File: config.mk
export PLATFORM = ihp-sg13g2
export DESIGN_NAME = otter_decode_stage
export DESIGN_NICKNAME = d
export VERILOG_FILES = /design/src/rtl/otter_decode_stage.sv
export SDC_FILE = /design/constraint.sdc
export NUM_CORES = 1
export LEC_CHECK = 0
export CAP_MARGIN = 10
export CORE_MARGIN = 20
export CORE_UTILIZATION = 45
export DETAILED_ROUTE_END_ITERATION = 16
export DONT_BUFFER_PORTS = 1
export HOLD_SLACK_MARGIN = 0.15
export SKIP_CTS_REPAIR_TIMING = 1
export SYNTH_ARGS = -nofsm -noshare
export SYNTH_HDL_FRONTEND = slang
export SYNTH_SLANG_ARGS = --single-unit
export TNS_END_PERCENT = 100
File: constraint.sdc
create_clock -name CLK -period 3 [get_ports CLK]
set_input_delay 0 -clock CLK [delete_from_list [all_inputs] [get_ports CLK]]
set_output_delay 0 -clock CLK [all_outputs]
set_load 0.02 [all_outputs]
File: src/rtl/otter_decode_stage.sv
// OTTER pipeline decode stage: turns the IF/ID instruction into control signals and
// registers them into ID/EX, with valid/ready handshaking, a load-use interlock and squash.
module otter_decode_stage #(
  parameter int ENABLE_M         = 0,
  parameter int LOAD_USE_BUBBLES = 1,
  parameter int XLEN             = 32,
  localparam int ALU_FUN_W       = 4 + ENABLE_M
) (
  input  logic                 CLK,
  input  logic                 RST_N,
  input  logic                 if_valid,
  input  logic [XLEN-1:0]      if_ir,
  input  logic [XLEN-1:0]      if_pc,
  output logic                 id_ready,
  input  logic                 ex_ready,
  input  logic                 flush,
  input  logic                 int_taken,
  output logic                 ex_valid,
  output logic [ALU_FUN_W-1:0] ex_alu_fun,
  output logic [1:0]           ex_alu_srca,
  output logic [2:0]           ex_alu_srcb,
  output logic [1:0]           ex_rf_wr_sel,
  output logic                 ex_reg_write,
  output logic                 ex_mem_we,
  output logic                 ex_mem_rden,
  output logic                 ex_jump,
  output logic                 ex_branch,
  output logic                 ex_illegal,
  output logic [4:0]           ex_rs1,
  output logic [4:0]           ex_rs2,
  output logic [4:0]           ex_rd,
  output logic [XLEN-1:0]      ex_pc,
  output logic [XLEN-1:0]      ex_ir
);

  localparam logic [6:0] OP_R      = 7'b0110011;
  localparam logic [6:0] OP_IMM    = 7'b0010011;
  localparam logic [6:0] OP_LOAD   = 7'b0000011;
  localparam logic [6:0] OP_STORE  = 7'b0100011;
  localparam logic [6:0] OP_BRANCH = 7'b1100011;
  localparam logic [6:0] OP_JALR   = 7'b1100111;
  localparam logic [6:0] OP_JAL    = 7'b1101111;
  localparam logic [6:0] OP_LUI    = 7'b0110111;
  localparam logic [6:0] OP_AUIPC  = 7'b0010111;

  localparam logic [6:0] F7_BASE = 7'b0000000;
  localparam logic [6:0] F7_ALT  = 7'b0100000;
  localparam logic [6:0] F7_MUL  = 7'b0000001;

  // Counter reload leaves one bubble already accounted for by the hazard cycle itself.
  localparam logic [1:0] BUB_RELOAD =
    (LOAD_USE_BUBBLES > 0) ? 2'(LOAD_USE_BUBBLES - 1) : 2'd0;

  logic [6:0] opcode;
  logic [2:0] f3;
  logic [6:0] f7;
  logic [4:0] rs1, rs2, rd;

  assign opcode = if_ir[6:0];
  assign rd     = if_ir[11:7];
  assign f3     = if_ir[14:12];
  assign rs1    = if_ir[19:15];
  assign rs2    = if_ir[24:20];
  assign f7     = if_ir[31:25];

  logic [3:0]           alu_base;
  logic [ALU_FUN_W-1:0] alu_fun_d;
  logic [1:0]           srca_d;
  logic [2:0]           srcb_d;
  logic [1:0]           wr_sel_d;
  logic                 reg_write_d, mem_we_d, mem_rden_d, jump_d, branch_d, illegal_d;
  logic                 uses_rs1, uses_rs2, m_op;

  always_comb begin
    // NOTE: every output of this block gets a default first so no path leaves one unassigned (no latches).
    alu_base    = 4'b0000;
    srca_d      = 2'b00;
    srcb_d      = 3'b000;
    wr_sel_d    = 2'b00;
    reg_write_d = 1'b0;
    mem_we_d    = 1'b0;
    mem_rden_d  = 1'b0;
    jump_d      = 1'b0;
    branch_d    = 1'b0;
    illegal_d   = 1'b0;
    uses_rs1    = 1'b0;
    uses_rs2    = 1'b0;
    m_op        = 1'b0;

    case (opcode)
      OP_R: begin
        alu_base    = {if_ir[30], f3};
        wr_sel_d    = 2'b11;
        reg_write_d = 1'b1;
        uses_rs1    = 1'b1;
        uses_rs2    = 1'b1;
        if (f7 == F7_BASE) begin
          illegal_d = 1'b0;
        end else if (f7 == F7_ALT) begin
          illegal_d = !((f3 == 3'b000) || (f3 == 3'b101));
        end else if ((f7 == F7_MUL) && (ENABLE_M != 0)) begin
          m_op = 1'b1;
        end else begin
          illegal_d = 1'b1;
        end
      end
      OP_IMM: begin
        alu_base    = {(f3 == 3'b101) ? if_ir[30] : 1'b0, f3};
        srcb_d      = 3'b001;
        wr_sel_d    = 2'b11;
        reg_write_d = 1'b1;
        uses_rs1    = 1'b1;
        // Only the shifts carry a funct7; other I-ALU ops use those bits as immediate.
        if (f3 == 3'b001) begin
          illegal_d = (f7 != F7_BASE);
        end else if (f3 == 3'b101) begin
          illegal_d = (f7 != F7_BASE) && (f7 != F7_ALT);
        end
      end
      OP_LOAD: begin
        srcb_d      = 3'b001;
        wr_sel_d    = 2'b10;
        reg_write_d = 1'b1;
        mem_rden_d  = 1'b1;
        uses_rs1    = 1'b1;
      end
      OP_STORE: begin
        srcb_d   = 3'b010;
        mem_we_d = 1'b1;
        uses_rs1 = 1'b1;
        uses_rs2 = 1'b1;
      end
      OP_BRANCH: begin
        branch_d = 1'b1;
        uses_rs1 = 1'b1;
        uses_rs2 = 1'b1;
      end
      OP_JALR: begin
        reg_write_d = 1'b1;
        jump_d      = 1'b1;
        uses_rs1    = 1'b1;
      end
      OP_JAL: begin
        reg_write_d = 1'b1;
        jump_d      = 1'b1;
      end
      OP_LUI: begin
        alu_base    = 4'b1001;
        srca_d      = 2'b01;
        wr_sel_d    = 2'b11;
        reg_write_d = 1'b1;
      end
      OP_AUIPC: begin
        srca_d      = 2'b01;
        srcb_d      = 3'b011;
        wr_sel_d    = 2'b11;
        reg_write_d = 1'b1;
      end
      default: illegal_d = 1'b1;
    endcase

    alu_fun_d = ALU_FUN_W'(alu_base);
    if (m_op) alu_fun_d = ALU_FUN_W'({2'b10, f3});

    // An illegal instruction still travels down as valid so EX can raise the trap,
    // but it must not touch architectural state.
    if (illegal_d) begin
      reg_write_d = 1'b0;
      mem_we_d    = 1'b0;
      mem_rden_d  = 1'b0;
      jump_d      = 1'b0;
      branch_d    = 1'b0;
    end
  end

  logic [1:0] bub_cnt;
  logic       hazard, adv, squash;

  assign hazard = (LOAD_USE_BUBBLES > 0) && if_valid && ex_valid && ex_mem_rden &&
                  ex_reg_write && (ex_rd != 5'd0) &&
                  ((uses_rs1 && (rs1 == ex_rd)) || (uses_rs2 && (rs2 == ex_rd)));
  assign adv      = !ex_valid || ex_ready;
  assign squash   = flush || int_taken;
  assign id_ready = adv && !hazard && (bub_cnt == 2'd0);

  always_ff @(posedge CLK or negedge RST_N) begin
    if (!RST_N) begin
      ex_valid     <= 1'b0;
      ex_alu_fun   <= '0;
      ex_alu_srca  <= '0;
      ex_alu_srcb  <= '0;
      ex_rf_wr_sel <= '0;
      ex_reg_write <= 1'b0;
      ex_mem_we    <= 1'b0;
      ex_mem_rden  <= 1'b0;
      ex_jump      <= 1'b0;
      ex_branch    <= 1'b0;
      ex_illegal   <= 1'b0;
      ex_rs1       <= '0;
      ex_rs2       <= '0;
      ex_rd        <= '0;
      ex_pc        <= '0;
      ex_ir        <= '0;
      bub_cnt      <= 2'd0;
    end else if (squash) begin
      // NOTE: state registers use non-blocking assignments so every flop samples pre-edge values.
      ex_valid <= 1'b0;
      bub_cnt  <= 2'd0;
    end else if (!adv) begin
      ex_valid <= ex_valid;
    end else if (bub_cnt != 2'd0) begin
      ex_valid <= 1'b0;
      bub_cnt  <= bub_cnt - 2'd1;
    end else if (hazard) begin
      ex_valid <= 1'b0;
      bub_cnt  <= BUB_RELOAD;
    end else begin
      ex_valid     <= if_valid;
      ex_alu_fun   <= alu_fun_d;
      ex_alu_srca  <= srca_d;
      ex_alu_srcb  <= srcb_d;
      ex_rf_wr_sel <= wr_sel_d;
      ex_reg_write <= reg_write_d;
      ex_mem_we    <= mem_we_d;
      ex_mem_rden  <= mem_rden_d;
      ex_jump      <= jump_d;
      ex_branch    <= branch_d;
      ex_illegal   <= illegal_d;
      ex_rs1       <= rs1;
      ex_rs2       <= rs2;
      ex_rd        <= rd;
      ex_pc        <= if_pc;
      ex_ir        <= if_ir;
    end
  end

endmodule
==> results of run 1 <==
-- worst min-delay path by stage --
stage               cells past startpoint    endpoint  slack [ns]       from
global placement                        0   ex_pc[26]        0.13      RST_N
global route                            1   ex_ir[25]       -0.22  if_ir[25]
floorplan                               0  bub_cnt[0]         0.1      RST_N
CTS                                     0   ex_pc[23]       -0.22      RST_N
finish                                  1    ex_ir[5]       -0.20   if_ir[5]
detailed placement                      0   ex_pc[23]        0.13      RST_N
-- sequential cells by signal, summed over array words and instances (netlist names) --
signal        cells
bub_cnt           2
ex_alu_fun        4
ex_alu_srca       1
ex_alu_srcb       2
ex_branch         1
ex_illegal        1
ex_ir            20
ex_jump           1
ex_mem_rden       1
ex_mem_we         1
ex_pc            32
ex_rd             4
ex_reg_write      1
ex_rf_wr_sel      2
ex_rs1            4
ex_rs2            4
ex_valid          1
-- final cells by class --
| class | count | area [um^2] |
|---|---|---|
| clock buffers | 17 | 392 |
| clock inverters | 14 | 76.2 |
| fillers | 662 | 5620 |
| inverters | 6 | 32.7 |
| multi-input cells | 150 | 2180 |
| flip-flops and latches | 82 | 4020 |
| tie cells | 2 | 14.5 |
| repair buffers | 115 | 1780 |
-- synthesized netlist by cell type (all sizes together), types with 2 or more instances --
cell type / count
dfrbpq: 82
mux2: 80
buf: 30
and2: 9
nor2: 9
xor2: 9
nor4: 8
inv: 6
o21ai: 6
nand4: 5
nand2: 4
a21oi: 3
nor2b: 3
a221oi: 2
nand2b: 2
nand3b: 2
nor3: 2
xnor2: 2
-- logic make-up after synthesis --
group / Yosys count / share of synthesized area
other cells: 1 / 0.00110
flops: 82 / 0.611
buf+inv: 36 / 0.0552
mux: 80 / 0.221
simple gates: 46 / 0.0668
compound gates: 13 / 0.0204
xor+xnor: 11 / 0.0243
-- per-layer routing --
| metal | vias up | part of all wire | track usage |
|---|---|---|---|
| Metal5 | - | 0.00090 | 0 |
| Metal4 | 2 | 0.0077 | 0 |
| Metal3 | 22 | 0.41 | 0.107 |
| Metal2 | 1143 | 0.58 | 0.164 |
| Metal1 | 1218 | - | - |
-- per-stage QoR --
stage	instances	hold slack, ns	worst slack (ns)	utilization	power [W]
finish	386	-0.199	0.481	0.602	0.00283
global route	386	-0.219	0.285	0.602	0.00293
CTS	285	-0.223	0.868	0.483	0.00268
detailed placement	254	0.130	0.884	0.450	0.00197
global placement	254	0.130	0.982	0.450	0.00196
floorplan	270	0.0970	1.54	-	0.00193
-- worst register-to-register path: stages, from the launching register on --
cell and delay [ns]:
dfrbpq_1 0.37, xor2_1 0.20, nor4_2 0.06, nand4_1 0.06
a221oi_1 0.14, nor4_1 0.31, buf_1 0.20, buf_1 0.20
buf_1 0.26, mux2_1 0.21, dlygate4sd3_1 0.39
-- power groups by stage --
stage                     clock network (W)  logic [W]  registers, W
after floorplan                           0   0.000165       0.00177
after global placement                    0   0.000134       0.00183
after detailed placement                  0   0.000138       0.00183
after CTS                          0.000731   0.000137       0.00182
after global routing               0.000773   0.000332       0.00183
final                              0.000709   0.000310       0.00181
==> out/metrics.yaml, run 1 <==
sta:
  min_period_ns: 2.52
  fmaxAchievable_mhz: 397
  post-route-period-util: 0.840
  worst_pin_slew_ns: 0.502
  fin_skew_ns: 0.00282
  drv_fanout: 3
  tns_ns: 0
  whs_ns: -0.199
  rsz0062_at_grt: "no"
  hold_violations: 23
  setup_violations: 0
  drv_slew: 0
  max-slew-margin-rel: 0.800
logic_synthesis:
  syn_area_um2: 6570
  synth_area_leaders: "dfrbpq_1, mux2_1, buf_1"
  netlist.area_leader.share: 0.611
  synthCells: 269
  yosys.area.top_type: "dfrbpq_1"
  synth_ff_type: "dfrbpq_1"
  synth_cell_types: 27
  seq_area_frac_synth: 0.611
  yosysWarnings: 1
  avgSynthCellArea_um2: 24.4
  ys_ff_latch: 82
route:
  vias: 2385
  post-route-drc-count: 0
  routedWlPerCell_um: 37.6
  drt-metal2-wl_mm: 8.44
  wl_metal4_um: 111
  drtPass1Iterations: 4
  drt-total-wl_mm: 14.5
  drt_iter0_markers: 127
  antenna_left: 0
  avgViaCountPerCell: 6.18
  metal3_length_mm: 5.94
power_and_ir_drop:
  p_clk_frac: 0.250
  p_per_area_nw_per_um2: 333
  switchingPower_w: 0.000556
  p_int_w: 0.00227
  peakVddDrop_uv: 2900
  netSwitchingFraction: 0.196
  leakagePower_nw: 432
  pwr-share-seq: 0.640
  combPwrFrac: 0.109
worst_setup_path:
  r2r_slack_ns: 0.48
  cpMostUsedCell: "buf_1"
  critPathMaxStageDelay_ns: 0.39
  worstPathCellList: "xor2_1 -> nor4_2 -> nand4_1 -> a221oi_1 -> nor4_1 -> buf_1 -> buf_1 -> buf_1 -> mux2_1 -> dlygate4sd3_1"
  worstPathArrival_ns: 2.73
  cp.required_ns: 3.21
  cp-start-kind: "flip-flop"
  crit_family: "buffers and inverters"
  worst_path_max_delay_cell: "dlygate4sd3_1"
  crit_type: "flip-flop to flip-flop"
  crit_end: "ex_pc[26]"
  startpoint: "ex_rd[0]"
  crit_buf_inv: 4
  crit_cells: 10
  r2r_start: "ex_rd[0]"
  reg2reg_depth: 10
  reg2reg_to: "ex_pc[26]"
  critPathMaxFanout: 8
  endpoint_kind: "flip-flop"
run_status:
  failed_checks: "hold timing, fanout limit"
  status: "complete, but fails checks"
floorplan:
  rows: 31
  fp.dieW_um: 161
  fp.dieH_um: 161
  dieArea_um2: 25900
  core-area_um2: 14100
  io_pins: 168
  tap_cells: 0
  start_util: 0.465
job:
  cap_viol_max_count: 0
cts:
  max-clock-path-buffers: 2
  numCtsBuffers: 17
  clockRootBuffer: "buf_4"
  cts_tree: "built"
  cts.clk_slew.worst_paths_ns: 0.04
  htreeDepth: 4
  clkSinkCount: 82
  clock_latency_ns: 0.33
global_route:
  grt_max_degree: 83
  antenna_found_initial: 0
  grt_pass1_vias: 2081
  grt_pass1_wl_mm: 17.9
  track_usage: 0.0660
  gr-total-overflow: 0
cells_and_area:
  final_cell_mix: "dlygate4sd3_1, dfrbpq_1, mux2_1, inv_1, buf_8"
  final_nets: 444
  layout_commonest_cell: "dlygate4sd3_1"
  syn2layout_area_growth_pct: 29.3
  antenna_cells: 0
  drive_above_1_share: 0.0492
  finalInstanceArea_um2: 8500
worst_hold_path:
  hold_class: "primary input to flip-flop"
placed_design:
  dp_hpwl_mm: 9.86
  port_buffers: 0
  placed_cell_area_um2: 6350
  place.gp.congestion: 0.534
Note: power is estimated with default switching activity, not from simulation.
==> inputs of run 2 (changes only) <==
==> constraint.sdc (replaced) <==
create_clock -name CLK -period 2.6 [get_ports CLK]
set_input_delay 0 -clock CLK [delete_from_list [all_inputs] [get_ports CLK]]
set_output_delay 0 -clock CLK [all_outputs]
set_load 0.02 [all_outputs]
==> out/metrics.yaml, run 2 (synthesis gave the netlist of run 1 again) <==
power_and_ir_drop:
  p_per_area_nw_per_um2: 385  # +16%
  p_clk_frac: 0.252  # +0.002
  combPwrFrac: 0.110  # about the same
  leakagePower_nw: 428  # -0.82%
  netSwitchingFraction: 0.198  # +0.00135
  peakVddDrop_uv: 4080  # +40%
  pwr-share-seq: 0.639  # about the same
  switchingPower_w: 0.000648  # +16%
  p_int_w: 0.00263  # +15%
sta:
  rsz0062_at_grt: "no"
  hold_violations: 16  # -30%
  max-slew-margin-rel: 0.777  # -0.0223
  post-route-period-util: 0.920  # +0.0805
  fmaxAchievable_mhz: 418  # +5.3%
  setup_violations: 0  # unchanged
  drv_fanout: 3  # unchanged
  fin_skew_ns: 0.00581  # +0.00299 ns
  tns_ns: 0  # unchanged
  drv_slew: 0  # unchanged
  min_period_ns: 2.39  # -0.127 ns
  whs_ns: -0.203  # -0.00419 ns
  postLayoutSetupSlackWorst_ns: 0.208  # -0.273 ns
  worst_pin_slew_ns: 0.558  # +0.0559 ns
route:
  metal3_length_mm: 6.12  # +3.1%
  drt_iter0_markers: 123  # -3.1%
  antenna_left: 0  # unchanged
  vias: 2423  # +1.6%
  avgViaCountPerCell: 6.29  # +1.9%
  drt-total-wl_mm: 14.9  # +2.7%
  post-route-drc-count: 0  # unchanged
  wl_metal4_um: 132  # +19%
  drtPass1Iterations: 4  # unchanged
  routedWlPerCell_um: 38.7  # +3.0%
  drt-metal2-wl_mm: 8.64  # +2.4%
placed_design:
  place.gp.congestion: 0.525  # -1.7%
  dp_slack_ns: 0.584  # -0.300 ns
  port_buffers: 0  # unchanged
  dp_hpwl_mm: 9.89  # +0.36%
cells_and_area:
  syn2layout_area_growth_pct: 29.4  # about the same
  layout_commonest_cell: "dlygate4sd3_1"
  antenna_cells: 0  # unchanged
  largest_register_ffs: 32  # unchanged
  final_nets: 443  # -0.23%
  top_register: "ex_pc"
  reg_top3: "ex_pc x32, ex_ir x20"
  final_cell_mix: "dlygate4sd3_1, dfrbpq_1, mux2_1, inv_1, buf_8"
  drive_above_1_share: 0.0571  # +0.00792
worst_setup_path:
  endpoint_kind: "flip-flop"
  cp.required_ns: 2.82  # -0.39 ns
  crit_buf_inv: 4  # unchanged
  worst_path_max_delay_cell: "dlygate4sd3_1"
  critPathMaxFanout: 8  # unchanged
  critPathMaxStageDelay_ns: 0.39  # about the same
  cp-start-kind: "flip-flop"
  worstPathArrival_ns: 2.61  # -0.12 ns
  crit_type: "flip-flop to flip-flop"
  crit_family: "buffers and inverters"
  cpMostUsedCell: "buf_1"
  worstPathCellList: "xor2_1 -> nor4_2 -> nand4_1 -> a221oi_1 -> nor4_1 -> buf_2 -> buf_1 -> buf_1 -> mux2_1 -> dlygate4sd3_1"
cts:
  cts.clk_slew.worst_paths_ns: 0.04  # about the same
  clock_latency_ns: 0.34  # about the same
  htreeDepth: 4  # unchanged
  clockRootBuffer: "buf_4"
  max-clock-path-buffers: 2  # unchanged
  clkSinkCount: 82  # unchanged
  numCtsBuffers: 17  # unchanged
  cts_tree: "built"
job:
  cap_viol_max_count: 0  # unchanged
floorplan:
  fp.dieW_um: 161  # unchanged
  io_pins: 168  # unchanged
  core-area_um2: 14100  # unchanged
  start_util: 0.465  # unchanged
  dieArea_um2: 25900  # unchanged
  fp.dieH_um: 161  # unchanged
  rows: 31  # unchanged
  tap_cells: 0  # unchanged
global_route:
  grt_pass1_vias: 2214  # +6.4%
  track_usage: 0.0679  # +0.00191
  grt_max_degree: 83  # unchanged
  grt_pass1_wl_mm: 18.4  # +2.9%
  antenna_found_initial: 0  # unchanged
  gr-total-overflow: 0  # unchanged
run_status:
  failed_checks: "hold timing, fanout limit"
  status: "complete, but fails checks"
worst_hold_path:
  hold_class: "primary input to flip-flop"
-- run 2: power by group through the flow --
stage | sequential [W] | combinational (W) | clock (W)
floorplan | 0.00204 | 0.000191 | 0
global placement | 0.00211 | 0.000153 | 0
detailed placement | 0.00211 | 0.000159 | 0
CTS | 0.00210 | 0.000158 | 0.000841
global route | 0.00211 | 0.000384 | 0.000893
finish | 0.00209 | 0.000359 | 0.000825
-- run 2: worst paths after layout --
kind,startpoint,to,slack (ns),cells past startpoint
setup / recovery,ex_rd[1],ex_pc[21],0.21,10
hold / removal,if_ir[5],ex_ir[5],-0.20,1
setup reg to reg,ex_rd[1],ex_pc[21],0.21,10
hold reg to reg,bub_cnt[1],bub_cnt[1],0.30,1
max in group asynchronous,RST_N,ex_ir[0],2.16,2
min in group asynchronous,RST_N,ex_pc[24],0.37,2
-- run 2: stage by stage --
stage	util	instances	total power [W]	cell area, um^2
final	0.602	385	0.00327	8500
after floorplan	-	270	0.00223	6580
after global placement	0.449	252	0.00226	6340
after CTS	0.482	283	0.00309	6810
after global routing	0.602	385	0.00339	8500
after detailed placement	0.449	252	0.00227	6340
-- run 2: area by class of cell --
type / count / area (um^2)
Clock buffer: 17 / 392
Multi-Input combinational cell: 150 / 2180
Fill cell: 674 / 5610
Sequential cell: 82 / 4020
Tie cell: 2 / 14.5
Inverter: 6 / 32.7
Clock inverter: 14 / 76.2
Timing Repair Buffer: 114 / 1790
-- run 2: routing by layer --
metal   vias to the layer above  GRT usage  share of wire
Metal4                        0          0         0.0089
Metal2                     1194      0.170           0.58
Metal1                     1213          -              -
Metal5                        -          0              0
Metal3                       16      0.109           0.41
==> inputs of run 3 (changes only) <==
--- a/config.mk
+++ b/config.mk
@@ -5,6 +5,7 @@
 export SDC_FILE = /design/constraint.sdc
 export NUM_CORES = 1
 export LEC_CHECK = 0
+export ABC_AREA = 1
 export CAP_MARGIN = 10
 export CORE_MARGIN = 20
 export CORE_UTILIZATION = 45
==> constraint.sdc (replaced) <==
create_clock -name CLK -period 2.6 [get_ports CLK]
set_input_delay 0 -clock CLK [delete_from_list [all_inputs] [get_ports CLK]]
set_output_delay 0 -clock CLK [all_outputs]
set_load 0.01 [all_outputs]
==> out/metrics.yaml, run 3 <==
route:
  routedWlPerCell_um: 30.7  # -21%
  antenna_left: 0  # unchanged
  drt-total-wl_mm: 19.1  # +28%
  vias: 3840  # +58%
  post-route-drc-count: 0  # unchanged
  avgViaCountPerCell: 6.17  # -1.9%
  drtPass1Iterations: 4  # unchanged
  drt_iter0_markers: 188  # +53%
cells_and_area:
  syn2layout_area_growth_pct: 25.6
  final_cell_mix: "nand2_1, dlygate4sd3_1, nand4_1, dfrbpq_1, buf_1"
  drive_above_1_share: 0.0868  # +0.0297
  final_util: 0.595  # -0.00782
  final_nets: 680  # +53%
  top_register: "ex_pc"
  antenna_cells: 0  # unchanged
  reg_top3: "ex_pc x32, ex_ir x20"
  largest_register_ffs: 32  # unchanged
  layout_commonest_cell: "nand2_1"
logic_synthesis:
  yosys.area.top_type: "dfrbpq_1"
  avgSynthCellArea_um2: 15.6  # -36%
  netlist.area_leader.share: 0.523  # -0.0882
  synthCells: 491  # +83%
  syn_area_um2: 7680  # +17%
  synth_ff_type: "dfrbpq_1"
  yosys-top-cells-count: "nand2_1, dfrbpq_1, nand4_1"
  synth_area_leaders: "dfrbpq_1, nand2_1, nand4_1"
  synth_most_common_cell: "nand2_1"
  synth_cell_types: 25  # -7.4%
  yosysWarnings: 1  # unchanged
  seq_area_frac_synth: 0.523  # -0.0882
  ys_ff_latch: 82  # unchanged
sta:
  fmaxAchievable_mhz: 480  # +15%
  post-route-period-util: 0.801  # -0.119
  drv_slew: 0  # unchanged
  drv_fanout: 2  # -1
  worst_pin_slew_ns: 0.310  # -0.248 ns
  max-slew-margin-rel: 0.876  # +0.0991
  hold_violations: 6  # -10
  setup_violations: 0  # unchanged
  fin_skew_ns: 0.00550  # -0.000314 ns
  min_period_ns: 2.08  # -0.310 ns
  whs_ns: -0.219  # -0.0159 ns
  rsz0062_at_grt: "no"
  tns_ns: 0  # unchanged
floorplan:
  tap_cells: 0  # unchanged
  io_pins: 168  # unchanged
  fp.dieH_um: 171  # +6.1%
  core-area_um2: 16200  # +15%
  fp.dieW_um: 171  # +6.1%
  rows: 33  # +6.5%
  dieArea_um2: 29100  # +13%
  start_util: 0.473  # +0.00784
power_and_ir_drop:
  peakVddDrop_uv: 6900  # +69%
  p_int_w: 0.00251  # -4.6%
  switchingPower_w: 0.000604  # -6.7%
  pwr-share-seq: 0.641  # +0.002
  p_total_w: 0.00311  # -5.0%
  p_per_area_nw_per_um2: 322  # -16%
  combPwrFrac: 0.092  # -0.018
  p_clk_frac: 0.266  # +0.014
  netSwitchingFraction: 0.194  # -0.00352
  leakagePower_nw: 484  # +13%
worst_hold_path:
  whs_path_depth: 2  # +1
  hold_class: "primary input to flip-flop"
worst_setup_path:
  endpoint_kind: "flip-flop"
  critPathMaxFanout: 8  # unchanged
  worst_path_max_delay_cell: "dlygate4sd3_1"
  worstPathCellList: "inv_1 -> o21ai_1 -> nor2_1 -> nand2_1 -> nor2_1 -> nand2_1 -> nand2_2 -> a21oi_1 -> buf_2 -> buf_1 -> nand4_1 -> dlygate4sd3_1 -> nand2_2"
  critPathMaxStageDelay_ns: 0.45  # +0.06 ns
  cp-start-kind: "flip-flop"
  worstPathArrival_ns: 2.30  # -0.31 ns
  crit_type: "flip-flop to flip-flop"
  cp.required_ns: 2.82  # about the same
  reg2reg_depth: 13  # +3
cts:
  clockRootBuffer: "buf_4"
  numCtsBuffers: 17  # unchanged
  clkSinkCount: 82  # unchanged
  clock_latency_ns: 0.34  # about the same
  cts.clk_slew.worst_paths_ns: 0.04  # about the same
  max-clock-path-buffers: 2  # unchanged
  cts_tree: "built"
  htreeDepth: 4  # unchanged
placed_design:
  dp_hpwl_mm: 13.3  # +34%
  port_buffers: 0  # unchanged
  place.gp.congestion: 0.543  # +3.3%
run_status:
  status: "complete, but fails checks"
  failed_checks: "hold timing, fanout limit"
global_route:
  gr-total-overflow: 0  # unchanged
  grt_pass1_wl_mm: 25.0  # +36%
  grt_max_degree: 83  # unchanged
  grt_pass1_vias: 3413  # +54%
  antenna_found_initial: 0  # unchanged
  track_usage: 0.0780  # +0.0101
job:
  cap_viol_max_count: 0  # unchanged
run 3: cell types whose count changed after synthesis, moves of 6 or more:
| cell | delta |
|---|---|
| nor2_1 | +9 |
| buf_8 | +6 |
| inv_1 | +16 |
| and2_1 | -7 |
| mux2_1 | -80 |
| nand4_1 | +77 |
| nand2_2 | +26 |
| buf_4 | -8 |
| buf_1 | +14 |
| nand2_1 | +160 |
| buf_2 | +9 |
| xor2_1 | -6 |
run 3: cell families (layout without fill, tap and decap cells):
group                     after synthesis  count (layout)  share of synthesized area
and+or+nand+nor                       311             311                      0.352
other                                   1               2                   0.000945
buffers and inverters                  76             206                     0.0936
xor gates and xnor gates                7               7                     0.0132
AOI/OAI and AO/OA                      14              14                     0.0172
DFF                                    82              82                      0.523
run 3: metrics by stage:
stage               setup WS [ns]  instances  instance area [um^2]  hold WS (ns)
CTS                         0.822        518                  7920        -0.247
finish                      0.517        622                  9650        -0.219
global route                0.342        622                  9650        -0.227
detailed placement          0.841        487                  7450         0.108
floorplan                    1.38        492                  7690        0.0970
global placement            0.906        487                  7450         0.105
run 3: worst paths after layout:
path | start | end | slack (ns)
worst min-delay path | if_ir[26] | ex_ir[26] | -0.22
worst min register to register | bub_cnt[1] | bub_cnt[1] | 0.30
min in group asynchronous | RST_N | ex_pc[26] | 0.38
worst max-delay path | ex_rd[0] | ex_pc[19] | 0.52
worst max register to register | ex_rd[0] | ex_pc[19] | 0.52
max in group asynchronous | RST_N | ex_ir[26] | 2.16
run 3: final cells by class:
type | instances | area, um^2
fill | 825 | 6580
sequential | 82 | 4020
multi-input combinational | 332 | 2940
timing repair buffer | 151 | 2080
clock buffer | 17 | 392
inverter | 24 | 134
clock inverter | 14 | 76.2
tie | 2 | 14.5
run 3: layer usage:
layer	vias up	global-route usage	routed length, um
Metal2	1810	0.191	10100
Metal3	95	0.128	8390
Metal4	0	0	538
Metal1	1935	-	-
Metal5	-	0	0
run 3: power groups by stage:
stage                     Clock [W]  Sequential (W)  Combinational (W)
final                      0.000829         0.00199           0.000287
after global routing       0.000899         0.00201           0.000315
after CTS                  0.000847         0.00200           0.000168
after detailed placement          0         0.00202           0.000168
after global placement            0         0.00202           0.000160
after floorplan                   0         0.00196           0.000174
run 3: worst max-delay path: cells and delay by family, from the launching register on:
kind	cells	cell delay [ns]
flops	1	0.29
buf+inv	4	0.93
simple gates	7	0.41
compound gates	2	0.33
